===== config.mk =====
export PLATFORM = ihp-sg13g2
export DESIGN_NAME = d_reg_pipe
export DESIGN_NICKNAME = d
export VERILOG_FILES = /design/src/rtl/d_reg_pipe.sv
export SDC_FILE = /design/constraint.sdc
export NUM_CORES = 1
export LEC_CHECK = 0
export BUFFER_PORTS_ARGS = -buffer_cell sg13g2_buf_2
export CORE_AREA = 24 24 111 114
export CTS_BUF_LIST = sg13g2_buf_8
export CTS_CLUSTER_SIZE = 5
export DETAILED_ROUTE_END_ITERATION = 10
export DIE_AREA = 0 0 135 138
export PLACE_DENSITY = 0.66
export SLEW_MARGIN = 20
export SYNTH_ARGS = -nofsm -noshare
export SYNTH_HDL_FRONTEND = slang
export SYNTH_SLANG_ARGS = --single-unit

===== constraint.sdc =====
create_clock -name clk -period 1 [get_ports clk]
set_clock_uncertainty 0.1 [all_clocks]
set_input_delay 0 -clock clk [delete_from_list [all_inputs] [get_ports clk]]
set_output_delay 0 -clock clk [all_outputs]
set_load 0.005 [all_outputs]

===== src/rtl/d_reg_pipe.sv =====
// d_reg_pipe: WIDTH x DEPTH register pipeline (data -> q) with per-stage valid, flush, clear/hold on en=0, occupancy occ and tap_sel -> tap_q stage tap
module d_reg_pipe #(
  parameter int WIDTH = 8,
  parameter int DEPTH = 4,
  parameter bit CLR_ON_DIS = 1,
  localparam int TW = DEPTH > 1 ? $clog2(DEPTH) : 1,
  localparam int OW = $clog2(DEPTH + 1)
) (
  input  logic             clk,
  input  logic             rst_n,
  input  logic             en,
  input  logic             flush,
  input  logic [WIDTH-1:0] data,
  input  logic             data_vld,
  output logic [WIDTH-1:0] q,
  output logic             q_vld,
  input  logic [TW-1:0]    tap_sel,
  output logic [WIDTH-1:0] tap_q,
  output logic [OW-1:0]    occ
);
  logic [WIDTH-1:0] s [DEPTH];
  logic [DEPTH-1:0] v;
  logic [OW-1:0]    cnt;
  logic             clr;
  assign clr = flush || (!en && CLR_ON_DIS);
  always_ff @(posedge clk or negedge rst_n)
    if (!rst_n) begin
      for (int i = 0; i < DEPTH; i++) s[i] <= '0;
      v <= '0;
      cnt <= '0;
    end else if (clr) begin
      for (int i = 0; i < DEPTH; i++) s[i] <= '0;
      v <= '0;
      cnt <= '0;
    end else if (en) begin
      s[0] <= data_vld ? data : '0;
      v[0] <= data_vld;
      for (int i = 1; i < DEPTH; i++) begin
        s[i] <= s[i-1];
        v[i] <= v[i-1];
      end
      cnt <= cnt + OW'(data_vld) - OW'(v[DEPTH-1]);
    end
  always_comb begin
    tap_q = '0;
    for (int i = 0; i < DEPTH; i++) tap_q = tap_sel == TW'(i) ? s[i] : tap_q;
  end
  assign q = s[DEPTH-1];
  assign q_vld = v[DEPTH-1];
  assign occ = cnt;
endmodule


==> impl_summary.txt, run 1 <==
----------------------------------------------------
[STA]
  Final critical path time including I/O delays and setup ... 0.9433 ns
  Setup TNS ... 0 ns
  Number of max-fanout violations in the final report ... 0
  Final max-slew violation count ... 0
  Final setup violation count ... 0
  Final cycle utilization of the critical path ... between 90% and 100%
  RSZ-0062 raised after global routing ... no
  PnR worst setup slack ... between 0.05 and 0.06 ns
  Final Hold Fails ... 0
  Slew at the pin with the worst max-slew slack ... about 0.23 ns
  Maximum frequency from static timing analysis ... approximately 1100 MHz
  Slew margin rel. ... between 90 and 100%

[Yosys]
  Cell with the most instances after synthesis ... and2_1
  Total of warnings raised by yosys ... 1
  Sequential share of the synthesized area ... 65.77%
  Synthesized instance count ... about 110
  Top cell type by total area after synthesis ... dfrbpq_1
  Commonest cells in the synthesized netlist ... 40 x and2_1, 39 x dfrbpq_1, 8 x buf_1, 8 x mux4_1
  Mean area per synthesized cell ... about 26 um2
  Net Count, Synth ... roughly 130
  Primary FF master, synth ... dfrbpq_1
  Total standard cell area after synthesis ... 2905 um2
  Area contributors post-synth ... dfrbpq_1 66%, and2_1 12%, mux4_1 10%
  Flops & latches, synth ... 39
  Area fraction of the dominant cell type after synthesis ... 65.77%
  Number of different library cells in the post-synthesis netlist ... 13

[Place]
  Count of port buffers added during placement ... 34
  Worst setup slack after placement ... 0.1677 ns
  Dpl cell area ... between 3000 and 4000 um2
  Weighted congestion at the end of routability-driven global placement ... ~0.5
  Half-perimeter wire length of the detailed placement result ... between 3000 and 4000 um

[Setup path]
  Critical Path Start ... flush
  Endpoint type of the worst setup path ... flip-flop
  Critical path start-end classification ... input port to flip-flop
  Startpoint Class ... input port
  Worst-path maximum fanout ... 8
  Data arrival time at the worst-slack endpoint ... between 0.8 and 0.9 ns
  R2R setup slack ... 0.16 ns
  R2r startpoint ... v[3]
  End of the worst register-to-register path ... occ[1]
  Register-to-Register Path Depth ... 3
  Crit path required time ... about 0.95 ns

[Status]
  Result of the run ... finished, final reports clean

[Min path]
  Cell depth of the worst min-delay path ... 3
  Hold Crit Endpoint ... occ[0]
  Hold/Removal Path Class ... input port to flip-flop
  Worst min-delay path startpoint ... en

[Detailed routing]
  Wire length per cell ... ~27 um
  Antenna Violating Nets Remaining ... 0
  Total via count in the routed design ... between 900 and 1,000
  Number of DRC markers in iteration 0 ... 55
  Final routed wirelength across all metal layers ... around 4600 um
  Drc violations ... 0
  First-pass iteration count of the detailed router ... 3
  Drt via density ... 5.485

[Global route]
  First-pass GRT wire length ... slightly above 7000 um
  Total GRT Usage ... around 3.6%
  Antenna violations before repair ... 0
  GRT overflow ... 0
  Largest net degree at the start of global routing ... 9
  Vias in the first global route ... between 1,000 and 1,500

[Final layout]
  Area delta synth->final ... 22.24%
  Finished layout cell area ... approximately 3600 um2
  Ratio of cells with drive above 1 in the final layout ... between 20% and 30%
  Antenna diode count ... 0
  Layout Nets ... roughly 180
  Final core occ ... between 40 and 50%

[Clock network]
  Clock input transition at the sequential cells of the worst setup and hold paths ... ~0.030 ns
  H-Tree Level Count ... 3
  # clock sinks ... 39
  Source-to-sink clock delay at the later pin of the worst-skew pair ... 0.17 ns
  Max Buffers Root-to-Sink ... 2
  TritonCTS clock tree ... built
  Total CTS buffers ... 9
  Root Driver ... buf_8

[Floorplanning]
  Area of the die ... 18,630 um2
  Placeable Area ... 7553 um2
  Cell Rows ... 23
  Die width ... roughly 140 um
  Effective utilization at floorplan ... 38.46%
  Height of the die ... 138 um
  Number of well taps ... 0
  Count of pins on the block boundary ... 35

[Power and ir drop]
  Maximum vdd drop ... between 10 and 15 mV
  Share of total power consumed by net switching ... 13.28%
  Sequential group share of total power ... between 60% and 70%
  Leakage Power ... 0.2739 uW
  Net switching power of the design ... between 400 and 500 uW
  Proportion of power drawn by the clock network ... 31.1%
  Internal power summed over all cells ... 2894 uW
  Power per standard cell area ... 940.0 nW/um2
  Combinational share of power ... roughly 4.8%

[Flow run]
  Max-cap violations ... 0

----------------------------------------------------
-- cells by family after synthesis --
family,after synthesis,share of synthesized area (%)
muxes,11,12.37
and+or+nand+nor,46,14.43
AOI/OAI and AO/OA,1,0.3735
buffers and inverters,14,6.059
DFF,39,65.77
xor gates and xnor gates,2,0.9994
-- state kept, by name, indices dropped and copies added (netlist names) --
signal and count:
v 4, occ 3, q 8, s 24
-- how the worst max path moves through the flow --
stage,end,slack (ns)
detailed placement,occ[1],0.17
finish,occ[2],0.06
global route,s[31],0.008
CTS,s[23],0.03
global placement,occ[1],0.20
floorplan,occ[1],0.20
-- cells in the final DEF (no fill, tap or decap) --
cell           count
mux2_1             3
and2_1            40
buf_2             37
a22oi_1            1
buf_1              9
dlygate4sd3_1     11
buf_8             10
mux4_1             8
xnor2_1            2
nor2b_2            1
dfrbpq_1          39
nor2b_1            4
nor2_1             1
inv_1              1
-- per-layer routing --
layer / up-vias / GRT usage [%] / wire [um]
Metal3: 2 / 5.257 / 1908
Metal2: 398 / 9.706 / 2661
Metal4: 0 / 0 / 15
Metal1: 516 / - / -
Metal5: - / 0 / 0
-- area by class of cell --
| class | instances | area (um2) |
|---|---|---|
| clock buffers | 9 | 212.3 |
| clock inverters | 1 | 5.443 |
| flip-flops and latches | 39 | 1911 |
| repair buffers | 58 | 604.2 |
| fillers | 431 | 4003 |
| multi-input cells | 60 | 818.3 |
-- what timing repair did --
action                                  CTS  global route
hold buffers                             10             1
gates resized for setup                   0             2
setup buffers                             0             0
endpoints found under the hold margin    11             1
endpoints found under the setup margin    0            13
-- through the flow --
stage	instances	hold slack (ns)	total power (uW)
2_1_floorplan	113	-0.01346	2242
3_3_place_gp	146	0.04975	2286
3_5_place_dp	146	0.05078	2290
4_1_cts	166	-0.01026	3356
5_1_grt	167	0.01055	3425
6_report	167	0.005721	3338
-- power by group through the flow --
stage	Combinational, uW	Sequential [uW]	Clock, uW
3_3_place_gp	130	2160	0
4_1_cts	158	2140	1060
6_report	161	2140	1040
3_5_place_dp	134	2160	0
5_1_grt	174	2140	1110
2_1_floorplan	85.0	2160	0
-- worst max-delay path, stage by stage --
cell	delay, ns
dlygate4sd3_1	0.36
buf_2	0.08
nor2b_2	0.12
buf_8	0.12
nor2b_1	0.10
mux2_1	0.11
Note: power is estimated with default switching activity, not from simulation.
==> inputs of run 2 (changes only) <==
--- a/config.mk
+++ b/config.mk
@@ -12,6 +12,7 @@
 export DETAILED_ROUTE_END_ITERATION = 10
 export DIE_AREA = 0 0 135 138
 export PLACE_DENSITY = 0.66
+export RECOVER_POWER = 100
 export SLEW_MARGIN = 20
 export SYNTH_ARGS = -nofsm -noshare
 export SYNTH_HDL_FRONTEND = slang
==> run 2 against run 1 <==
  * Fmax up 0.83%
  * Routed wire length down 0.76%
  * Critical endpoint unchanged
  * Largest power group unchanged
  * Cell count unchanged
  * Flip-flop and latch count unchanged
==> impl_summary.txt, run 2 (same netlist as run 1, synthesis figures left out) <==
----------------------------------------------------
[STA]
  Final critical path time including I/O delays and setup ... 0.9355 ns (-0.007724 ns)
  Final Hold Fails ... 0 (unchanged)
  Slew margin rel. ... 91.05% (about the same)
  Final max-slew violation count ... 0 (unchanged)
  Slew at the pin with the worst max-slew slack ... 0.2245 ns (-0.0008852 ns)
  Number of max-fanout violations in the final report ... 0 (unchanged)
  Setup TNS ... 0 ns (unchanged)
  RSZ-0062 raised after global routing ... no
  Final cycle utilization of the critical path ... 93.55% (-0.77 points)
  Final setup violation count ... 0 (unchanged)
  Maximum frequency from static timing analysis ... 1069 MHz (+0.83%)

[Setup path]
  Worst path buffer plus inverter count ... 3 (unchanged)
  Top Family by Delay on Critical Path ... buffers and inverters
  Register-to-Register Path Depth ... 3 (unchanged)
  End of the worst register-to-register path ... occ[1]
  R2R setup slack ... 0.16 ns (about the same)
  Worst-path maximum fanout ... 8 (unchanged)
  R2r startpoint ... v[3]
  Cell with the largest stage delay on the worst path ... dlygate4sd3_1
  Crit path required time ... 0.95 ns (about the same)
  Data arrival time at the worst-slack endpoint ... 0.88 ns (about the same)
  Endpoint type of the worst setup path ... flip-flop
  Startpoint Class ... input port
  Cell-by-cell trace of the critical path ... dlygate4sd3_1, buf_1, nor2b_2, buf_8, nor2b_1, mux2_1
  Worst path max stage delay ... 0.36 ns (about the same)
  Critical path start-end classification ... input port to flip-flop

[Floorplanning]
  Effective utilization at floorplan ... 38.46% (unchanged)
  Die width ... 135 um (unchanged)
  Placeable Area ... 7553 um2 (unchanged)
  Height of the die ... 138 um (unchanged)
  Number of well taps ... 0 (unchanged)
  Area of the die ... 18,630 um2 (unchanged)
  Count of pins on the block boundary ... 35 (unchanged)
  Cell Rows ... 23 (unchanged)

[Power and ir drop]
  Leakage Power ... 0.2740 uW (about the same)
  Total power of the final layout ... 3336 uW (about the same)
  Maximum vdd drop ... 11.42 mV (about the same)
  Power per standard cell area ... 950.1 nW/um2 (+1.1%)

[Clock network]
  Max Buffers Root-to-Sink ... 2 (unchanged)
  H-Tree Level Count ... 3 (unchanged)
  Total CTS buffers ... 9 (unchanged)
  TritonCTS clock tree ... built
  Root Driver ... buf_8
  # clock sinks ... 39 (unchanged)
  Clock input transition at the sequential cells of the worst setup and hold paths ... 0.03 ns (about the same)
  Source-to-sink clock delay at the later pin of the worst-skew pair ... 0.17 ns (about the same)
  Buffers inserted during post-CTS setup optimization ... 0 (unchanged)

[Detailed routing]
  Total via count in the routed design ... 911 (-0.55%)
  Final routed wirelength across all metal layers ... 4550 um (-0.76%)
  Wire length per cell ... 27.25 um (-0.76%)
  Drt via density ... 5.455 (-0.55%)
  Number of DRC markers in iteration 0 ... 51 (-7.3%)
  Drc violations ... 0 (unchanged)
  Antenna Violating Nets Remaining ... 0 (unchanged)
  First-pass iteration count of the detailed router ... 3 (unchanged)

[Place]
  Number of placed instances with taps included ... 146 (unchanged)
  Half-perimeter wire length of the detailed placement result ... 3494 um (unchanged)
  Count of port buffers added during placement ... 34 (unchanged)
  Weighted congestion at the end of routability-driven global placement ... 0.4917 (unchanged)

[Final layout]
  Area delta synth->final ... 20.86%
  Most frequent cells in the layout ... 40 x and2_1, 39 x dfrbpq_1, 31 x buf_1
  Number of non-filler instances in the completed layout ... 167 (unchanged)
  Final core occ ... 46.48% (-0.53 points)
  Most common cell after layout, fill and taps aside ... and2_1
  Ratio of cells with drive above 1 in the final layout ... 15.57% (-13 points)
  Layout Nets ... 183 (unchanged)
  Number of flip-flops in the largest register ... 24 (unchanged)
  Antenna diode count ... 0 (unchanged)
  Combined flip-flop and latch cell area ... 1911 um2 (unchanged)
  Fill cells ... 439 (+1.9%)
  Register ranked first by flip-flop count ... s
  Area occupied by multi-input gates ... 818.3 um2 (unchanged)

[Global route]
  Antenna violations before repair ... 0 (unchanged)
  GRT overflow ... 0 (unchanged)
  Total GRT Usage ... 3.629% (unchanged)
  First-pass GRT wire length ... 7185 um (unchanged)
  Largest net degree at the start of global routing ... 9 (unchanged)
  Vias in the first global route ... 1,048 (unchanged)

[Flow run]
  Max-cap violations ... 0 (unchanged)

[Status]
  Result of the run ... finished, final reports clean

[Min path]
  Hold/Removal Path Class ... input port to flip-flop
  Cell depth of the worst min-delay path ... 3 (unchanged)
  Hold Crit Endpoint ... occ[0]
  Worst min-delay path startpoint ... en

----------------------------------------------------
## run 2: cell types whose count changed in the layout (fill, tap and decap cells not counted)
cell   previous run  this run
buf_1             9        31
buf_2            37        15
## run 2: cell type report
cell class	count	area share, %
clock buffer	9	6.047
clock inverter	1	0.1550
multi-input combinational	60	23.31
sequential	39	54.42
timing repair buffer	58	16.07
## run 2: how the worst max path moves through the flow
| stage | slack (ns) | from | cells past startpoint | endpoint |
|---|---|---|---|---|
| after global placement | 0.20 | v[3] | 3 | occ[1] |
| after floorplan | 0.20 | v[3] | 3 | occ[1] |
| after global routing | 0.005 | flush | 6 | s[31] |
| after CTS | 0.03 | flush | 6 | s[23] |
| final | 0.06 | flush | 6 | occ[2] |
| after detailed placement | 0.17 | v[3] | 3 | occ[1] |
## run 2: routing by layer
metal | track usage, % | vias to the layer above | wire length [um]
Metal2 | 9.706 | 396 | 2662
Metal3 | 5.257 | 0 | 1888
Metal1 | - | 515 | -
Metal4 | 0 | 0 | 0
Metal5 | 0 | - | 0
## run 2: tightest hold or removal path, stage by stage
cell and delay [ns]:
buf_2 0.06, nor2b_2 0.11, and2_1 0.08
## run 2: metrics by stage
step | worst slack (ns) | cell area [um2] | hold slack [ns]
2_1_floorplan | 0.1980 | 2905 | -0.01346
3_3_place_gp | 0.2028 | 3139 | 0.04975
3_5_place_dp | 0.1677 | 3139 | 0.05078
4_1_cts | 0.03316 | 3520 | -0.01026
5_1_grt | 0.005267 | 3511 | 0.01210
6_report | 0.06447 | 3511 | 0.005004
## run 2: timing repair
item	in CTS	in global routing
endpoints found under the setup margin	0	13
endpoints found under the hold margin	11	1
resized for setup	0	2
hold buffers	10	1
## run 2: report_power, final
group / switching (uW) / internal [uW]
clock: 377 / 662
sequential: 5.62 / 2130
combinational: 61.4 / 96.3
